[config.mk]
export PLATFORM = ihp-sg13g2
export DESIGN_NAME = mem_port_arbiter_flat
export DESIGN_NICKNAME = d
export VERILOG_FILES = /design/src/rtl/mem_port_arbiter_pkg.sv /design/src/rtl/mem_port_arbiter_if.sv /design/src/rtl/mem_arb_pick.sv /design/src/rtl/mem_port_arbiter.sv /design/src/flat_wrapper.sv
export SDC_FILE = /design/constraint.sdc
export NUM_CORES = 1
export LEC_CHECK = 0
export BUFFER_PORTS_ARGS = -buffer_cell sg13g2_buf_1
export CAP_MARGIN = 20
export CORE_MARGIN = 22
export CORE_UTILIZATION = 41
export CTS_CLUSTER_SIZE = 4
export DETAILED_ROUTE_END_ITERATION = 6
export GPL_TIMING_DRIVEN = 0
export PLACE_DENSITY_LB_ADDON = 0.08
export SETUP_SLACK_MARGIN = 0.3
export SLEW_MARGIN = 20
export SYNTH_ARGS = -nofsm -noshare
export SYNTH_HDL_FRONTEND = slang
export SYNTH_HIERARCHICAL = 1
export SYNTH_SLANG_ARGS = --single-unit
[constraint.sdc]
create_clock -name clk -period 3.1 [get_ports clk]
set_clock_uncertainty 0.15 [all_clocks]
set_input_delay 0 -clock clk [delete_from_list [all_inputs] [get_ports clk]]
set_output_delay 0 -clock clk [all_outputs]
set_load 0.05 [all_outputs]
[src/rtl/mem_port_arbiter_pkg.sv]
// Shared types and constants for the unified-memory port arbiter.
// Optional alignment checking is enabled by defining MEM_PORT_ARBITER_ALIGN_CHK_EN.
package mem_port_arbiter_pkg;

   localparam int unsigned ADDR_W = 32;
   localparam int unsigned DATA_W = 32;
   localparam int unsigned CNT_W  = 4;

   typedef enum logic [1:0] {
      ST_IDLE   = 2'd0,
      ST_ACCESS = 2'd1,
      ST_RESP   = 2'd2
   } state_t;

   localparam logic GNT_IF = 1'b0;
   localparam logic GNT_DM = 1'b1;

   // Request payload of whichever requester wins the grant
   typedef struct packed {
      logic              we;
      logic [ADDR_W-1:0] addr;
      logic [DATA_W-1:0] wdata;
   } req_t;

   function automatic logic is_aligned(input logic [ADDR_W-1:0] addr);
      return addr[1:0] == 2'b00;
   endfunction

endpackage

[src/rtl/mem_port_arbiter_if.sv]
// Requester and Memory-side signal bundle of mem_port_arbiter.
// align_err exists only when MEM_PORT_ARBITER_ALIGN_CHK_EN is defined.
interface mem_port_arbiter_if;
   import mem_port_arbiter_pkg::*;

   logic              if_req;
   logic [ADDR_W-1:0] if_addr;
   logic              if_ack;
   logic [DATA_W-1:0] if_rdata;
   logic              dm_req;
   logic              dm_we;
   logic [ADDR_W-1:0] dm_addr;
   logic [DATA_W-1:0] dm_wdata;
   logic              dm_ack;
   logic [DATA_W-1:0] dm_rdata;
   logic              mem_rd;
   logic              mem_wr;
   logic [ADDR_W-1:0] mem_addr;
   logic [DATA_W-1:0] mem_wdata;
   logic [DATA_W-1:0] mem_rdata;
   logic              busy;
`ifdef MEM_PORT_ARBITER_ALIGN_CHK_EN
   logic              align_err;

   modport slave (
      input  if_req, if_addr, dm_req, dm_we, dm_addr, dm_wdata, mem_rdata,
      output if_ack, if_rdata, dm_ack, dm_rdata, mem_rd, mem_wr, mem_addr, mem_wdata, busy,
             align_err
   );
   modport master (
      output if_req, if_addr, dm_req, dm_we, dm_addr, dm_wdata, mem_rdata,
      input  if_ack, if_rdata, dm_ack, dm_rdata, mem_rd, mem_wr, mem_addr, mem_wdata, busy,
             align_err
   );
`else
   modport slave (
      input  if_req, if_addr, dm_req, dm_we, dm_addr, dm_wdata, mem_rdata,
      output if_ack, if_rdata, dm_ack, dm_rdata, mem_rd, mem_wr, mem_addr, mem_wdata, busy
   );
   modport master (
      output if_req, if_addr, dm_req, dm_we, dm_addr, dm_wdata, mem_rdata,
      input  if_ack, if_rdata, dm_ack, dm_rdata, mem_rd, mem_wr, mem_addr, mem_wdata, busy
   );
`endif

endinterface

[src/rtl/mem_arb_pick.sv]
// Combinational two-way round-robin pick between fetch and data requests.
module mem_arb_pick
   import mem_port_arbiter_pkg::*;
(
   input  logic if_req,
   input  logic dm_req,
   input  logic last_gnt,
   output logic gnt_valid_c,
   output logic gnt_id_c
);

   // On contention the requester not served last wins
   always_comb begin
      gnt_valid_c = if_req | dm_req;
      if (if_req && dm_req) gnt_id_c = ~last_gnt;
      else if (dm_req)      gnt_id_c = GNT_DM;
      else                  gnt_id_c = GNT_IF;
   end

endmodule

[src/rtl/mem_port_arbiter.sv]
// Shares the single unified Memory between instruction fetch and data access.
// Define MEM_PORT_ARBITER_ALIGN_CHK_EN to reject misaligned grants with align_err.
module mem_port_arbiter
   import mem_port_arbiter_pkg::*;
#(
   parameter int unsigned ACCESS_CYCLES = 2
)
(
   input logic               clk,
   input logic               rst,
   mem_port_arbiter_if.slave bus
);

   state_t            state_q, state_d;
   logic [CNT_W-1:0]  cnt_q, cnt_d;
   logic              gnt_q, gnt_d;
   logic              last_gnt_q, last_gnt_d;
   logic              mem_rd_q, mem_rd_d;
   logic              mem_wr_q, mem_wr_d;
   logic [ADDR_W-1:0] mem_addr_q, mem_addr_d;
   logic [DATA_W-1:0] mem_wdata_q, mem_wdata_d;
   logic [DATA_W-1:0] if_rdata_q, if_rdata_d;
   logic [DATA_W-1:0] dm_rdata_q, dm_rdata_d;
   logic              if_ack_q, if_ack_d;
   logic              dm_ack_q, dm_ack_d;
   logic              busy_q, busy_d;
`ifdef MEM_PORT_ARBITER_ALIGN_CHK_EN
   logic              align_err_q, align_err_d;
`endif

   logic pick_valid_c;
   logic pick_id_c;
   req_t sel;
   logic misaligned;

   mem_arb_pick u_pick (
      .if_req      (bus.if_req),
      .dm_req      (bus.dm_req),
      .last_gnt    (last_gnt_q),
      .gnt_valid_c (pick_valid_c),
      .gnt_id_c    (pick_id_c)
   );

   // Next-state and next-output logic
   always_comb begin
      state_d     = state_q;
      cnt_d       = cnt_q;
      gnt_d       = gnt_q;
      last_gnt_d  = last_gnt_q;
      mem_rd_d    = mem_rd_q;
      mem_wr_d    = mem_wr_q;
      mem_addr_d  = mem_addr_q;
      mem_wdata_d = mem_wdata_q;
      if_rdata_d  = if_rdata_q;
      dm_rdata_d  = dm_rdata_q;
      if_ack_d    = 1'b0;
      dm_ack_d    = 1'b0;
`ifdef MEM_PORT_ARBITER_ALIGN_CHK_EN
      align_err_d = 1'b0;
`endif

      sel.we    = 1'b0;
      sel.addr  = bus.if_addr;
      sel.wdata = '0;
      if (pick_id_c == GNT_DM) begin
         sel.we    = bus.dm_we;
         sel.addr  = bus.dm_addr;
         sel.wdata = bus.dm_wdata;
      end

`ifdef MEM_PORT_ARBITER_ALIGN_CHK_EN
      misaligned = !is_aligned(sel.addr);
`else
      misaligned = 1'b0;
`endif

      case (state_q)
         ST_IDLE: begin
            if (pick_valid_c) begin
               gnt_d      = pick_id_c;
               mem_addr_d = sel.addr;
               if (sel.we) mem_wdata_d = sel.wdata;
               if (misaligned) begin
                  state_d = ST_RESP;
               end else begin
                  mem_rd_d = !sel.we;
                  mem_wr_d = sel.we;
                  cnt_d    = CNT_W'(ACCESS_CYCLES - 1);
                  state_d  = ST_ACCESS;
               end
            end
         end
         ST_ACCESS: begin
            if (cnt_q == '0) begin
               if (mem_rd_q) begin
                  if (gnt_q == GNT_DM) dm_rdata_d = bus.mem_rdata;
                  else                 if_rdata_d = bus.mem_rdata;
               end
               mem_rd_d = 1'b0;
               mem_wr_d = 1'b0;
               if (gnt_q == GNT_DM) dm_ack_d = 1'b1;
               else                 if_ack_d = 1'b1;
               state_d = ST_RESP;
            end else begin
               cnt_d = cnt_q - CNT_W'(1);
            end
         end
         ST_RESP: begin
            // A rejected grant arrives here without its ack yet; raise it on this pass
            if (if_ack_q || dm_ack_q) begin
               last_gnt_d = gnt_q;
               state_d    = ST_IDLE;
            end else begin
               if (gnt_q == GNT_DM) dm_ack_d = 1'b1;
               else                 if_ack_d = 1'b1;
`ifdef MEM_PORT_ARBITER_ALIGN_CHK_EN
               align_err_d = 1'b1;
`endif
            end
         end
         default: state_d = ST_IDLE;
      endcase

      busy_d = (state_d != ST_IDLE);
   end

   always_ff @(posedge clk or posedge rst) begin
      if (rst) begin
         state_q     <= ST_IDLE;
         cnt_q       <= '0;
         gnt_q       <= GNT_IF;
         last_gnt_q  <= GNT_IF;
         mem_rd_q    <= 1'b0;
         mem_wr_q    <= 1'b0;
         mem_addr_q  <= '0;
         mem_wdata_q <= '0;
         if_rdata_q  <= '0;
         dm_rdata_q  <= '0;
         if_ack_q    <= 1'b0;
         dm_ack_q    <= 1'b0;
         busy_q      <= 1'b0;
`ifdef MEM_PORT_ARBITER_ALIGN_CHK_EN
         align_err_q <= 1'b0;
`endif
      end else begin
         state_q     <= state_d;
         cnt_q       <= cnt_d;
         gnt_q       <= gnt_d;
         last_gnt_q  <= last_gnt_d;
         mem_rd_q    <= mem_rd_d;
         mem_wr_q    <= mem_wr_d;
         mem_addr_q  <= mem_addr_d;
         mem_wdata_q <= mem_wdata_d;
         if_rdata_q  <= if_rdata_d;
         dm_rdata_q  <= dm_rdata_d;
         if_ack_q    <= if_ack_d;
         dm_ack_q    <= dm_ack_d;
         busy_q      <= busy_d;
`ifdef MEM_PORT_ARBITER_ALIGN_CHK_EN
         align_err_q <= align_err_d;
`endif
      end
   end

   assign bus.if_ack    = if_ack_q;
   assign bus.if_rdata  = if_rdata_q;
   assign bus.dm_ack    = dm_ack_q;
   assign bus.dm_rdata  = dm_rdata_q;
   assign bus.mem_rd    = mem_rd_q;
   assign bus.mem_wr    = mem_wr_q;
   assign bus.mem_addr  = mem_addr_q;
   assign bus.mem_wdata = mem_wdata_q;
   assign bus.busy      = busy_q;
`ifdef MEM_PORT_ARBITER_ALIGN_CHK_EN
   assign bus.align_err = align_err_q;
`endif

endmodule
[src/flat_wrapper.sv]
// flat-port wrapper written by rule: the top's interface ports become plain ports
module mem_port_arbiter_flat import mem_port_arbiter_pkg::*;
#(
   parameter int unsigned ACCESS_CYCLES = 2
)
  (clk, rst, bus_if_req, bus_if_addr, bus_dm_req, bus_dm_we, bus_dm_addr, bus_dm_wdata, bus_mem_rdata, bus_if_ack, bus_if_rdata, bus_dm_ack, bus_dm_rdata, bus_mem_rd, bus_mem_wr, bus_mem_addr, bus_mem_wdata, bus_busy);
  mem_port_arbiter_if bus_i ();
  input logic clk;
  input logic rst;
  input wire logic [$bits(bus_i.if_req)-1:0] bus_if_req;
  input wire logic [$bits(bus_i.if_addr)-1:0] bus_if_addr;
  input wire logic [$bits(bus_i.dm_req)-1:0] bus_dm_req;
  input wire logic [$bits(bus_i.dm_we)-1:0] bus_dm_we;
  input wire logic [$bits(bus_i.dm_addr)-1:0] bus_dm_addr;
  input wire logic [$bits(bus_i.dm_wdata)-1:0] bus_dm_wdata;
  input wire logic [$bits(bus_i.mem_rdata)-1:0] bus_mem_rdata;
  output wire logic [$bits(bus_i.if_ack)-1:0] bus_if_ack;
  output wire logic [$bits(bus_i.if_rdata)-1:0] bus_if_rdata;
  output wire logic [$bits(bus_i.dm_ack)-1:0] bus_dm_ack;
  output wire logic [$bits(bus_i.dm_rdata)-1:0] bus_dm_rdata;
  output wire logic [$bits(bus_i.mem_rd)-1:0] bus_mem_rd;
  output wire logic [$bits(bus_i.mem_wr)-1:0] bus_mem_wr;
  output wire logic [$bits(bus_i.mem_addr)-1:0] bus_mem_addr;
  output wire logic [$bits(bus_i.mem_wdata)-1:0] bus_mem_wdata;
  output wire logic [$bits(bus_i.busy)-1:0] bus_busy;
  assign bus_i.if_req = bus_if_req;
  assign bus_i.if_addr = bus_if_addr;
  assign bus_i.dm_req = bus_dm_req;
  assign bus_i.dm_we = bus_dm_we;
  assign bus_i.dm_addr = bus_dm_addr;
  assign bus_i.dm_wdata = bus_dm_wdata;
  assign bus_i.mem_rdata = bus_mem_rdata;
  assign bus_if_ack = bus_i.if_ack;
  assign bus_if_rdata = bus_i.if_rdata;
  assign bus_dm_ack = bus_i.dm_ack;
  assign bus_dm_rdata = bus_i.dm_rdata;
  assign bus_mem_rd = bus_i.mem_rd;
  assign bus_mem_wr = bus_i.mem_wr;
  assign bus_mem_addr = bus_i.mem_addr;
  assign bus_mem_wdata = bus_i.mem_wdata;
  assign bus_busy = bus_i.busy;
  mem_port_arbiter #(.ACCESS_CYCLES(ACCESS_CYCLES)) u_core (.clk(clk), .rst(rst), .bus(bus_i));
endmodule
==> run metrics, run 1 <==
status finished with violations; failing checks max-fanout violations; Metal4 WL post-DR about 240 µm; Reg2Reg Depth 8; synthesized net count 509; Worst Hold Class input pin to flip-flop; I/O pin count 266; # DRC 0; max incr delay on CP 0.37 ns; routed wire length 27.6 mm; CTS clk-pin slew, worst paths 0.02 ns; CTS root buffer buf_8; max_cap viols 0; RSZ-0062 raised after global routing no; max-fanout violation count 1; CTS Buf Count 49; clock buffer depth 3; Post-Synthesis Cells 376; wire per inst just over 30 µm; Yosys cell types 26; ANT nets after route 0; CP arrival around 2.0 ns; global-route wire length before repair between 40 and 50 mm; Hold Path Origin bus_dm_wdata[9]; worst r2r dst u_core/bus.mem_addr[16]$_DFFE_PP0P_; num rows 42; syn avg cell area 28.5 µm²; Diodes inserted 0; Peak VDD IR 0.00668 V; Metal3 wire len 12.6 mm; delay-heaviest family, CP buffers and inverters; final core utilization 0.656; Initial Util 0.418; GRT Overall Usage 0.0878; area delta synth->final 56.9%; DP Wirelength between 20 and 25 mm; First DRT Iteration DRCs approximately 140; Metal2 Wirelength ~15 mm; CTS tree done; f_max 524 MHz; Worst Hold Slack 0.0329 ns; # hold bufs at CTS 140; relative slew slack 0.885; PwrDens 564 nW/µm²; WHS Path Cells 3; Pleak 729 nW; crit start category input pin; GP Congestion approximately 0.6; vias in the first global route ~5300; Die Height just over 200 µm; Hold EP u_core/bus.mem_wdata[9]$_DFFE_PP0P_; Final nets 1007; final setup fails 0; post-synthesis sequential area ratio 0.645; CORE AREA 25600 µm²; pin count of the biggest net entering global routing 17; reg-to-reg slack, setup 1.21 ns; CP cell instances dlygate4sd3_1 -> buf_1 -> or2_1 -> dlygate4sd3_1 -> buf_1 -> nand2_1 -> buf_4 -> buf_1 -> buf_4 -> buf_1 -> mux2_1; H-tree depth 5; Post-CTS Setup Inserts 0; Critical R2R Launch u_core/last_gnt_q$_DFFE_PP0P_; most used cell, CP buf_1; Die Area 42300 µm²; number of cells upsized or downsized after cts 0; die width 206 µm; global route overflow 0; warnings from Yosys 5; Top FF cell, synth dfrbpq_1; clock latency on the worst-skew pair approximately 0.36 ns; CP endpoint kind flip-flop; DR vias 4721; routed vias/inst 5.33; fin crit share 0.615; Tmin final around 1.9 ns; Final Max Slew Viols 0; Buf+Inv Stages, Crit Path 8; share of post-route cells with drive strength above 1 0.0836; CTS Sinks 141; initial antenna violation count 0; Fill cells 1125; Hold Vio Cnt, Final 0; slowest cell on the critical path dlygate4sd3_1; Cell Area, Synth 10700 µm²; port bufs 265; number of well taps 0; register bit total from synthesis 141; required time worst endpoint 3.20 ns; 1st-pass router iterations 4; pin slew with the least headroom to its limit 0.289 ns; critical path type input pin to flip-flop; CP max FO 8
==> report_power, final <==
group / switching, mW / internal, mW
registers: 0.285 / 3.69
logic: 2.11 / 1.20
clock network: 0.644 / 1.54
==> metrics by stage <==
stage	cell area (µm²)	power, mW	worst slack [ns]	instances	TNS, ns
after CTS	16800	9.54	1.18	885	0
after detailed placement	12900	7.13	1.47	683	0
after floorplan	10700	6.31	0.336	376	0
after global placement	12600	7.10	-0.562	641	-75.15
final	16800	9.47	1.19	885	0
after global routing	16800	9.85	1.05	885	0
==> cell families (layout without fill, tap and decap cells) <==
logic type / Yosys count / in the layout / synth area share
simple gates: 33 / 33 / 0.0305
mux: 163 / 163 / 0.276
flops: 141 / 141 / 0.645
buf+inv: 29 / 538 / 0.0378
compound gates: 10 / 10 / 0.0102
==> worst max-delay path by stage <==
stage / start / to / slack [ns] / cells past startpoint
2_1_floorplan: rst / u_core/bus.busy$_DFF_PP0_ / 0.34 / 1
3_3_place_gp: rst / u_core/bus.mem_wdata[11]$_DFFE_PP0P_ / -0.56 / 2
3_5_place_dp: u_core/last_gnt_q$_DFFE_PP0P_ / u_core/bus.mem_wdata[12]$_DFFE_PP0P_ / 1.47 / 8
4_1_cts: bus_dm_req / u_core/bus.mem_addr[1]$_DFFE_PP0P_ / 1.18 / 11
5_1_grt: bus_dm_req / u_core/bus.mem_addr[1]$_DFFE_PP0P_ / 1.05 / 11
6_report: bus_dm_req / u_core/gnt_q$_DFFE_PP0P_ / 1.19 / 11
==> cell usage in the layout (no fill, tap or decap), drive strengths merged <==
cell / synthesis / routed
buf: 23 / 379
mux2: 163 / 163
dfrbpq: 141 / 141
dlygate4sd3: 0 / 140
inv: 6 / 19
nor2: 7 / 7
nor2b: 4 / 4
nand2: 4 / 4
nand4: 3 / 3
or2: 3 / 3
nand3: 3 / 3
a21oi: 3 / 3
nand2b: 2 / 2
o21ai: 2 / 2
a22oi: 2 / 2
and4: 2 / 2
a221oi: 2 / 2
and2: 1 / 1
nor4: 1 / 1
a21o: 1 / 1
nand3b: 1 / 1
and3: 1 / 1
or3: 1 / 1
==> registers in the layout, indices dropped and copies added, names as in the netlist <==
signal,flops
u_core/bus.dm_rdata,32
u_core/bus.dm_ack,1
u_core/bus.if_rdata,32
u_core/bus.mem_addr,32
u_core/gnt_q,1
u_core/bus.mem_wdata,32
u_core/bus.mem_wr,1
u_core/bus.mem_rd,1
u_core/state_q,2
u_core/cnt_q,4
u_core/bus.if_ack,1
u_core/bus.busy,1
u_core/last_gnt_q,1
==> Yosys cell counts (2+ instances only) <==
library cell / instances / area [µm²]
a21oi_1: 3 / 27.2
a221oi_1: 2 / 29.0
a22oi_1: 2 / 21.7
and4_1: 2 / 29.0
buf_2: 5 / 45.4
buf_4: 9 / 131
buf_8: 8 / 189
dfrbpq_1: 141 / 6910
inv_1: 6 / 32.7
mux2_1: 163 / 2960
nand2_1: 4 / 29.0
nand2b_1: 2 / 18.1
nand3_1: 3 / 27.2
nand4_1: 3 / 32.7
nor2_1: 5 / 36.3
nor2_2: 2 / 21.8
nor2b_1: 4 / 36.3
o21ai_1: 2 / 18.1
or2_1: 3 / 27.2
==> worst register-to-register path, stage by stage, from the launching register on <==
cell and delay [ns]:
dfrbpq_1 0.18, a21oi_1 0.07, buf_2 0.08, buf_1 0.18
buf_2 0.16, buf_1 0.23, mux2_1 0.22, dlygate4sd3_1 0.39
mux2_1 0.11
==> routing by layer <==
layer	track usage	up-vias	share of wire
Metal5	0	-	0
Metal4	0.000630	0	0.0087
Metal2	0.215	2207	0.53
Metal1	-	2470	-
Metal3	0.143	44	0.46
==> final cells by class <==
type / count / area [µm²] / share of cell area
clock buffer: 49 / 1500 / 0.0896
timing repair buffer: 447 / 4510 / 0.269
inverter: 6 / 32.7 / 0.00194
buffer: 23 / 372 / 0.0221
clock inverter: 13 / 70.8 / 0.00421
multi-input combinational: 206 / 3390 / 0.202
sequential: 141 / 6910 / 0.411
(Power assumes the default switching activity.)
==> run 2: changes to the inputs <==
--- a/config.mk
+++ b/config.mk
@@ -5,6 +5,7 @@
 export SDC_FILE = /design/constraint.sdc
 export NUM_CORES = 1
 export LEC_CHECK = 0
+export ABC_AREA = 1
 export BUFFER_PORTS_ARGS = -buffer_cell sg13g2_buf_1
 export CAP_MARGIN = 20
 export CORE_MARGIN = 22
==> constraint.sdc (replaced) <==
create_clock -name clk -period 1.8 [get_ports clk]
set_clock_uncertainty 0.15 [all_clocks]
set_input_delay 0 -clock clk [delete_from_list [all_inputs] [get_ports clk]]
set_output_delay 0 -clock clk [all_outputs]
set_load 0.05 [all_outputs]
==> run 2 against run 1 <==
Net effect:
- first-iteration DRC count increased to 2.5 times the previous value
- critical path type is now flip-flop to flip-flop
- critical path depth decreased by 2
- combinational power increased by 68%
- via count increased by 30%
- global-route usage increased by 1.2 points
- the flow still finishes with violations (max-fanout violations)
- critical endpoint is now u_core/bus.mem_wr$_DFFE_PP0P_
- highest routed layer unchanged
- largest power group unchanged
==> run metrics, run 2 <==
worst r2r dst u_core/bus.mem_wr$_DFFE_PP0P_; highest metal used Metal4; max_cap viols 0 (unchanged); Buf+Inv Stages, Crit Path 6 (-2); CTS root buffer buf_8; initial antenna violation count 0 (unchanged); clock latency on the worst-skew pair 0.37 ns (about the same); delay-heaviest family, CP buffers and inverters; CP arrival 1.48 ns (-0.52 ns); f_max a little over 700 MHz; relative slew slack 0.897 (+0.0119); Hold EP u_core/bus.mem_addr[29]$_DFFE_PP0P_; max incr delay on CP 0.38 ns (about the same); 1st-pass router iterations 5 (+1); crit start category flip-flop; Metal3 wire len 14.7 mm (+16%); CP cell instances inv_1 -> nand3_1 -> buf_2 -> inv_4 -> nand2b_1 -> buf_4 -> buf_4 -> o21ai_1 -> dlygate4sd3_1; num rows 43 (+2.4%); Top FF cell, synth dfrbpq_1; global-route wire length before repair 49.2 mm (+19%); P_int 10.5 mW (+64%); First DRT Iteration DRCs 358 (+150%); status finished with violations; PwrDens 915 nW/µm² (+62%); routed wire length 33.0 mm (+20%); RSZ-0062 raised after global routing yes; slowest cell on the critical path dlygate4sd3_1; Fill cells 1261 (+12%); ANT nets after route 0 (unchanged); Metal2 Wirelength 17.1 mm (+16%); worst setup margin 0.417 ns (-0.777 ns); count of non-filler cells in the finished layout 1118 (+26%); Diodes inserted 0 (unchanged); global route overflow 0 (unchanged); pin slew with the least headroom to its limit 0.259 ns (-0.0299 ns); most frequent cells in the layout buf_1, dfrbpq_1, dlygate4sd3_1, nand2_1, nand3_1; fin crit share 0.768; Worst Hold Class input pin to flip-flop; Synth top cells by count dfrbpq_1, nand2_1, nand3_1; I/O pin count 266 (unchanged); warnings from Yosys 5 (unchanged); Yosys top cell by area dfrbpq_1; final setup fails 0 (unchanged); Die Area 44100 µm² (+4.3%); Hold Vio Cnt, Final 0 (unchanged); max-fanout violation count 1 (unchanged); # DRC 0 (unchanged); GRT Overall Usage 0.0997 (+0.0119); Reg2Reg Depth 9 (+1); final core utilization 0.652 (-0.00419); P_sw 5.54 mW (+82%); routed vias/inst 5.50 (+3.1%); Yosys cell types 20 (-23%); Synth top area share 0.612 (-0.0332); Die Height 210 µm (+2.1%); Metal4 WL post-DR 1.16 mm (+380%); Post-CTS Setup Inserts 0 (unchanged); area delta synth->final 55.4%; Final Max Slew Viols 0 (unchanged); reg-to-reg slack, setup 0.42 ns (-0.79 ns); share of post-route cells with drive strength above 1 0.119 (+0.0353); Tmin final roughly 1.4 ns; number of well taps 0 (unchanged); Initial Util 0.419 (+0.00119); main area contributors after synthesis dfrbpq_1, nand2_1, nand3_1; WHS Path Cells 8 (+5); most frequent cell after synthesis dfrbpq_1; Sequential Power Share 0.419 (about the same); port bufs 265 (unchanged); Cell Area, Synth 11300 µm² (+5.4%); Post-Route Setup TNS 0 ns (unchanged); CP max FO 6 (-2); Peak VDD IR 0.00919 V (+37%); required time worst endpoint 1.90 ns (-1.30 ns); critical path type flip-flop to flip-flop; dpl ws 0.104 ns (-1.36 ns); CTS Sinks 141 (unchanged); PnR Total Power 16.1 mW (+69%); CORE AREA 26900 µm² (+5.1%); post-synthesis sequential area ratio 0.612 (-0.0332); Pleak 758 nW (+4.0%); Final nets 1240 (+23%); Post-Synthesis Cells 592 (+57%); H-tree depth 5 (unchanged); synthesized net count 725 (+42%); die width 210 µm (+2.1%); combinational fraction of design power 0.347 (-0.003); GP Congestion 0.620 (+1.0%); CTS tree done; Placed Cells 918 (+34%); DR vias 6146 (+30%); wire per inst 29.5 µm (-5.4%); Critical R2R Launch u_core/state_q[1]$_DFF_PP0_; sw frac 0.345 (+0.0240); most common cell after layout, fill and taps aside buf_1; pin count of the biggest net entering global routing 17 (unchanged); CTS clk-pin slew, worst paths 0.02 ns (about the same); CP endpoint kind flip-flop; register bit total from synthesis 141 (unchanged); Clock Power Share 0.234 (+0.003); most used cell, CP buf_4; CTS Buf Count 49 (unchanged); syn avg cell area 19.1 µm² (-33%); failing checks max-fanout violations; clock buffer depth 3 (unchanged); DP Wirelength 24.1 mm (+18%); Hold Path Origin bus_dm_req; vias in the first global route 6620 (+25%)
==> run 2: cell types whose count changed in the layout (fill, tap and decap cells not counted), sizes merged, moves of 34 or more <==
cell | before | now
o21ai | 2 | 40
mux2 | 163 | 32
nand2b | 2 | 36
nand2 | 4 | 137
nand3 | 3 | 70
a21oi | 3 | 37
buf | 379 | 418
==> run 2: what timing repair did <==
item,in CTS,in global routing
resized for setup,7,16
hold buffers,138,0
setup endpoints to repair,44,67
pin swaps,0,1
hold endpoints to repair,140,0
==> run 2: how the worst max path moves through the flow <==
stage                             startpoint                                  end  slack, ns  depth (start not counted)
6_report         u_core/state_q[1]$_DFF_PP0_        u_core/bus.mem_wr$_DFFE_PP0P_       0.42                          9
5_1_grt          u_core/cnt_q[0]$_DFFE_PP0P_   u_core/bus.if_rdata[6]$_DFFE_PP0P_       0.28                         10
3_5_place_dp     u_core/cnt_q[0]$_DFFE_PP0P_  u_core/bus.dm_rdata[27]$_DFFE_PP0P_       0.10                         10
3_3_place_gp                             rst  u_core/bus.mem_addr[17]$_DFFE_PP0P_       0.46                          2
2_1_floorplan  u_core/bus.mem_rd$_DFFE_PP0P_  u_core/bus.if_rdata[31]$_DFFE_PP0P_       0.70                          6
4_1_cts        u_core/last_gnt_q$_DFFE_PP0P_   u_core/bus.mem_addr[9]$_DFFE_PP0P_       0.32                          9
==> run 2: cell type report <==
class,instances,area (µm²),area share
Buffer,43,639,0.0364
Clock buffer,49,1500,0.0857
Clock inverter,13,70.8,0.00403
Inverter,15,103,0.00590
Multi-Input combinational cell,393,3640,0.208
Sequential cell,141,6910,0.394
Timing Repair Buffer,464,4680,0.267
==> run 2: cells by family (layout without fill, tap and decap cells) <==
| kind of cell | count (synthesis) | after routing | synth area share |
|---|---|---|---|
| AND/OR/NAND/NOR | 283 | 283 | 0.208 |
| flip-flops | 141 | 141 | 0.612 |
| AO/OA/AOI/OAI | 78 | 78 | 0.0633 |
| buffers and inverters | 58 | 584 | 0.0653 |
| multiplexers | 32 | 32 | 0.0514 |
==> run 2: worst min-delay path: stages <==
cell and delay, ns:
buf_1 0.08, inv_4 0.03, a21oi_2 0.03, buf_1 0.09
buf_2 0.10, nand2b_1 0.06, o21ai_1 0.05, a21oi_1 0.06
==> run 2: power groups by stage <==
stage | Combinational [mW] | Sequential (mW) | Clock (mW)
2_1_floorplan | 1.48 | 8.97 | 0
3_3_place_gp | 5.14 | 6.71 | 0
3_5_place_dp | 5.30 | 6.75 | 0
4_1_cts | 5.58 | 6.73 | 3.80
6_report | 5.57 | 6.73 | 3.76
5_1_grt | 5.96 | 6.83 | 3.96
==> run 2: per-layer routing <==
layer | vias to the layer above | track usage
Metal2 | 2860 | 0.248
Metal5 | - | 0
Metal4 | 0 | 0.00390
Metal3 | 167 | 0.157
Metal1 | 3119 | -
==> run 2: per-stage QoR <==
stage                     area [µm²]  hold WS [ns]
after detailed placement       13700        0.0386
after global placement         13200        0.0337
after floorplan                11300       -0.0435
final                          17500        0.0188
after CTS                      17500       0.00872
after global routing           17500        0.0133
==> run 3: changes to the inputs <==
==> constraint.sdc (replaced) <==
create_clock -name clk -period 1.2 [get_ports clk]
set_clock_uncertainty 0.15 [all_clocks]
set_input_delay 0 -clock clk [delete_from_list [all_inputs] [get_ports clk]]
set_output_delay 0 -clock clk [all_outputs]
set_load 0.05 [all_outputs]
==> run 3 against run 2 <==
Net effect:
- the run ends with negative hold slack, max-fanout violations, negative setup slack unresolved
- global-route usage grew 0.42 points
- cell count grew 3.8%
- sequential share of layout area down 6.7 points
- die area unchanged
- fmax rose by 4.1%
- critical path type unchanged
==> run metrics, run 3 (synthesis results as in run 2) <==
status finished with violations; vias in the first global route 6823 (+3.1%); global route overflow 0 (unchanged); worst r2r dst u_core/bus.if_rdata[12]$_DFFE_PP0P_; clock latency on the worst-skew pair 0.37 ns (about the same); f_max 752 MHz (+4.1%); relative slew slack 0.884 (-0.0125); Placed Area 14000 µm² (+2.8%); routed vias/inst 5.70 (+3.7%); port bufs 265 (unchanged); First DRT Iteration DRCs 485 (+35%); Peak VDD IR 0.0501 V (+450%); Worst Hold Slack -0.121 ns (-0.140 ns); worst setup margin -0.129 ns (-0.546 ns); Tmin final 1.33 ns (-0.0540 ns); Post-Route Setup TNS -4.41 ns (-4.41 ns); max-fanout violation count 1 (unchanged); Reg2Reg Depth 10 (+1); GRT Overall Usage 0.104 (+0.00424); num rows 43 (unchanged); crit start category flip-flop; most common cell after layout, fill and taps aside buf_1; Diodes inserted 0 (unchanged); failing checks negative hold slack, max-fanout violations, negative setup slack; pin slew with the least headroom to its limit 0.291 ns (+0.0313 ns); share of post-route cells with drive strength above 1 0.347 (+0.228); I/O pin count 266 (unchanged); required time worst endpoint 1.29 ns (-0.61 ns); Finished Cell Area 21300 µm² (+21%); CTS root buffer buf_8; global-route wire length before repair 51.6 mm (+4.8%); Hold EP u_core/bus.mem_rd$_DFFE_PP0P_; max_cap viols 0 (unchanged); pin count of the biggest net entering global routing 17 (unchanged); final setup fails 72 (+72); CTS Buf Count 49 (unchanged); Hold Path Origin bus_if_req; # DRC 0 (unchanged); delay-heaviest family, CP simple AND/OR/NAND/NOR gates; CTS clk-pin slew, worst paths 0.02 ns (about the same); CP max FO 8 (+2); H-tree depth 5 (unchanged); most frequent cells in the layout buf_1, buf_8, dlygate4sd3_1, dfrbpq_1, nand2_2; Metal2 Usage GRT 0.254 (+0.00640); Hold Vio Cnt, Final 1 (+1); GP Congestion 0.633 (+2.1%); max incr delay on CP 0.18 ns (-0.20 ns); CTS tree done; Pleak 656 nW (-13%); DP Wirelength 23.8 mm (-1.2%); Die Area 44100 µm² (unchanged); routed wire length 38.1 mm (+16%); fin crit share 1.11 (+0.339); PwrDens 1340 nW/µm² (+47%); critical path type flip-flop to flip-flop; Metal3 GRT Util 0.161 (+0.00401); slowest cell on the critical path dfrbpq_2; busiest grt layer Metal2; 1st-pass router iterations 4 (-1); CP cell instances nor2_2 -> nand3_1 -> buf_4 -> nor3_2 -> buf_8 -> buf_16 -> buf_16 -> buf_16 -> nand3_1 -> nand2_2; reg-to-reg slack, setup -0.13 ns (-0.55 ns); wire per inst 32.8 µm (+11%); DR vias 6616 (+7.6%); Buf+Inv Stages, Crit Path 5 (-1); CORE AREA 26900 µm² (unchanged); die width 210 µm (unchanged); Critical R2R Launch u_core/cnt_q[1]$_DFFE_PP0P_; Final nets 1282 (+3.4%); ANT nets after route 0 (unchanged); most used cell, CP buf_16; initial antenna violation count 0 (unchanged); Initial Util 0.419 (unchanged); Worst Hold Class input pin to flip-flop; RSZ-0062 raised after global routing yes; Final Max Slew Viols 0 (unchanged); Metal4 GRT Util 0.0117 (+0.00780); area delta synth->final 88.6%; clock buffer depth 3 (unchanged); number of well taps 0 (unchanged); WHS Path Cells 6 (-2); CP arrival 1.42 ns (-0.06 ns); CP endpoint kind flip-flop; Die Height 210 µm (unchanged); CTS Sinks 141 (unchanged)
## run 3: how the worst max path moves through the flow
stage | start | endpoint | slack, ns | depth (start not counted)
5_1_grt | u_core/cnt_q[1]$_DFFE_PP0P_ | u_core/bus.if_rdata[12]$_DFFE_PP0P_ | -0.21 | 10
6_report | u_core/cnt_q[1]$_DFFE_PP0P_ | u_core/bus.if_rdata[12]$_DFFE_PP0P_ | -0.13 | 10
4_1_cts | u_core/cnt_q[0]$_DFFE_PP0P_ | u_core/bus.if_rdata[10]$_DFFE_PP0P_ | -0.1 | 10
3_5_place_dp | u_core/cnt_q[1]$_DFFE_PP0P_ | u_core/bus.if_rdata[29]$_DFFE_PP0P_ | -0.57 | 10
2_1_floorplan | u_core/cnt_q[1]$_DFFE_PP0P_ | u_core/bus.dm_rdata[0]$_DFFE_PP0P_ | 0.12 | 9
3_3_place_gp | u_core/state_q[0]$_DFF_PP0_ | u_core/bus.if_rdata[6]$_DFFE_PP0P_ | 0.002 | 8
## run 3: routing by layer
metal	up-vias	routed length (µm)
Metal4	0	2120
Metal2	3172	20300
Metal1	3202	-
Metal3	242	15600
Metal5	-	0
## run 3: cell type report
cell class / instances / area (µm²)
clock buffers: 49 / 1500
clock inverters: 13 / 70.8
inverters: 15 / 112
fillers: 904 / 5630
flip-flops and latches: 141 / 6960
plain buffers: 43 / 1160
multi-input cells: 393 / 3900
repair buffers: 506 / 7570
## run 3: power by group
group	internal (mW)	switching [mW]	total, mW
registers	9.45	1.17	10.6
clock network	3.98	1.74	5.72
logic	5.78	6.45	12.2
## run 3: through the flow
stage | hold WS, ns | std cells | utilization | worst slack, ns | power, mW
floorplan | -0.0490 | 592 | - | 0.124 | 16.0
global placement | 0.0290 | 857 | 0.505 | 0.00202 | 18.0
detailed placement | 0.0362 | 919 | 0.522 | -0.573 | 18.3
CTS | -0.142 | 1139 | 0.728 | -0.0996 | 26.1
global route | -0.108 | 1160 | 0.791 | -0.208 | 29.5
finish | -0.121 | 1160 | 0.791 | -0.129 | 28.6
## run 3: tightest hold or removal path, stage by stage
cell	delay, ns
buf_1	0.06
a21oi_2	0.07
buf_2	0.09
nand2_2	0.05
nand2_1	0.04
o21ai_1	0.04
## run 3: repair_timing
| action | 4_1_cts | 5_1_grt |
|---|---|---|
| pin swaps | 74 | 26 |
| hold endpoints to repair | 131 | 6 |
| setup buffers | 27 | 16 |
| hold buffers | 131 | 5 |
| resized for setup | 301 | 240 |
| endpoints found under the setup margin | 274 | 236 |
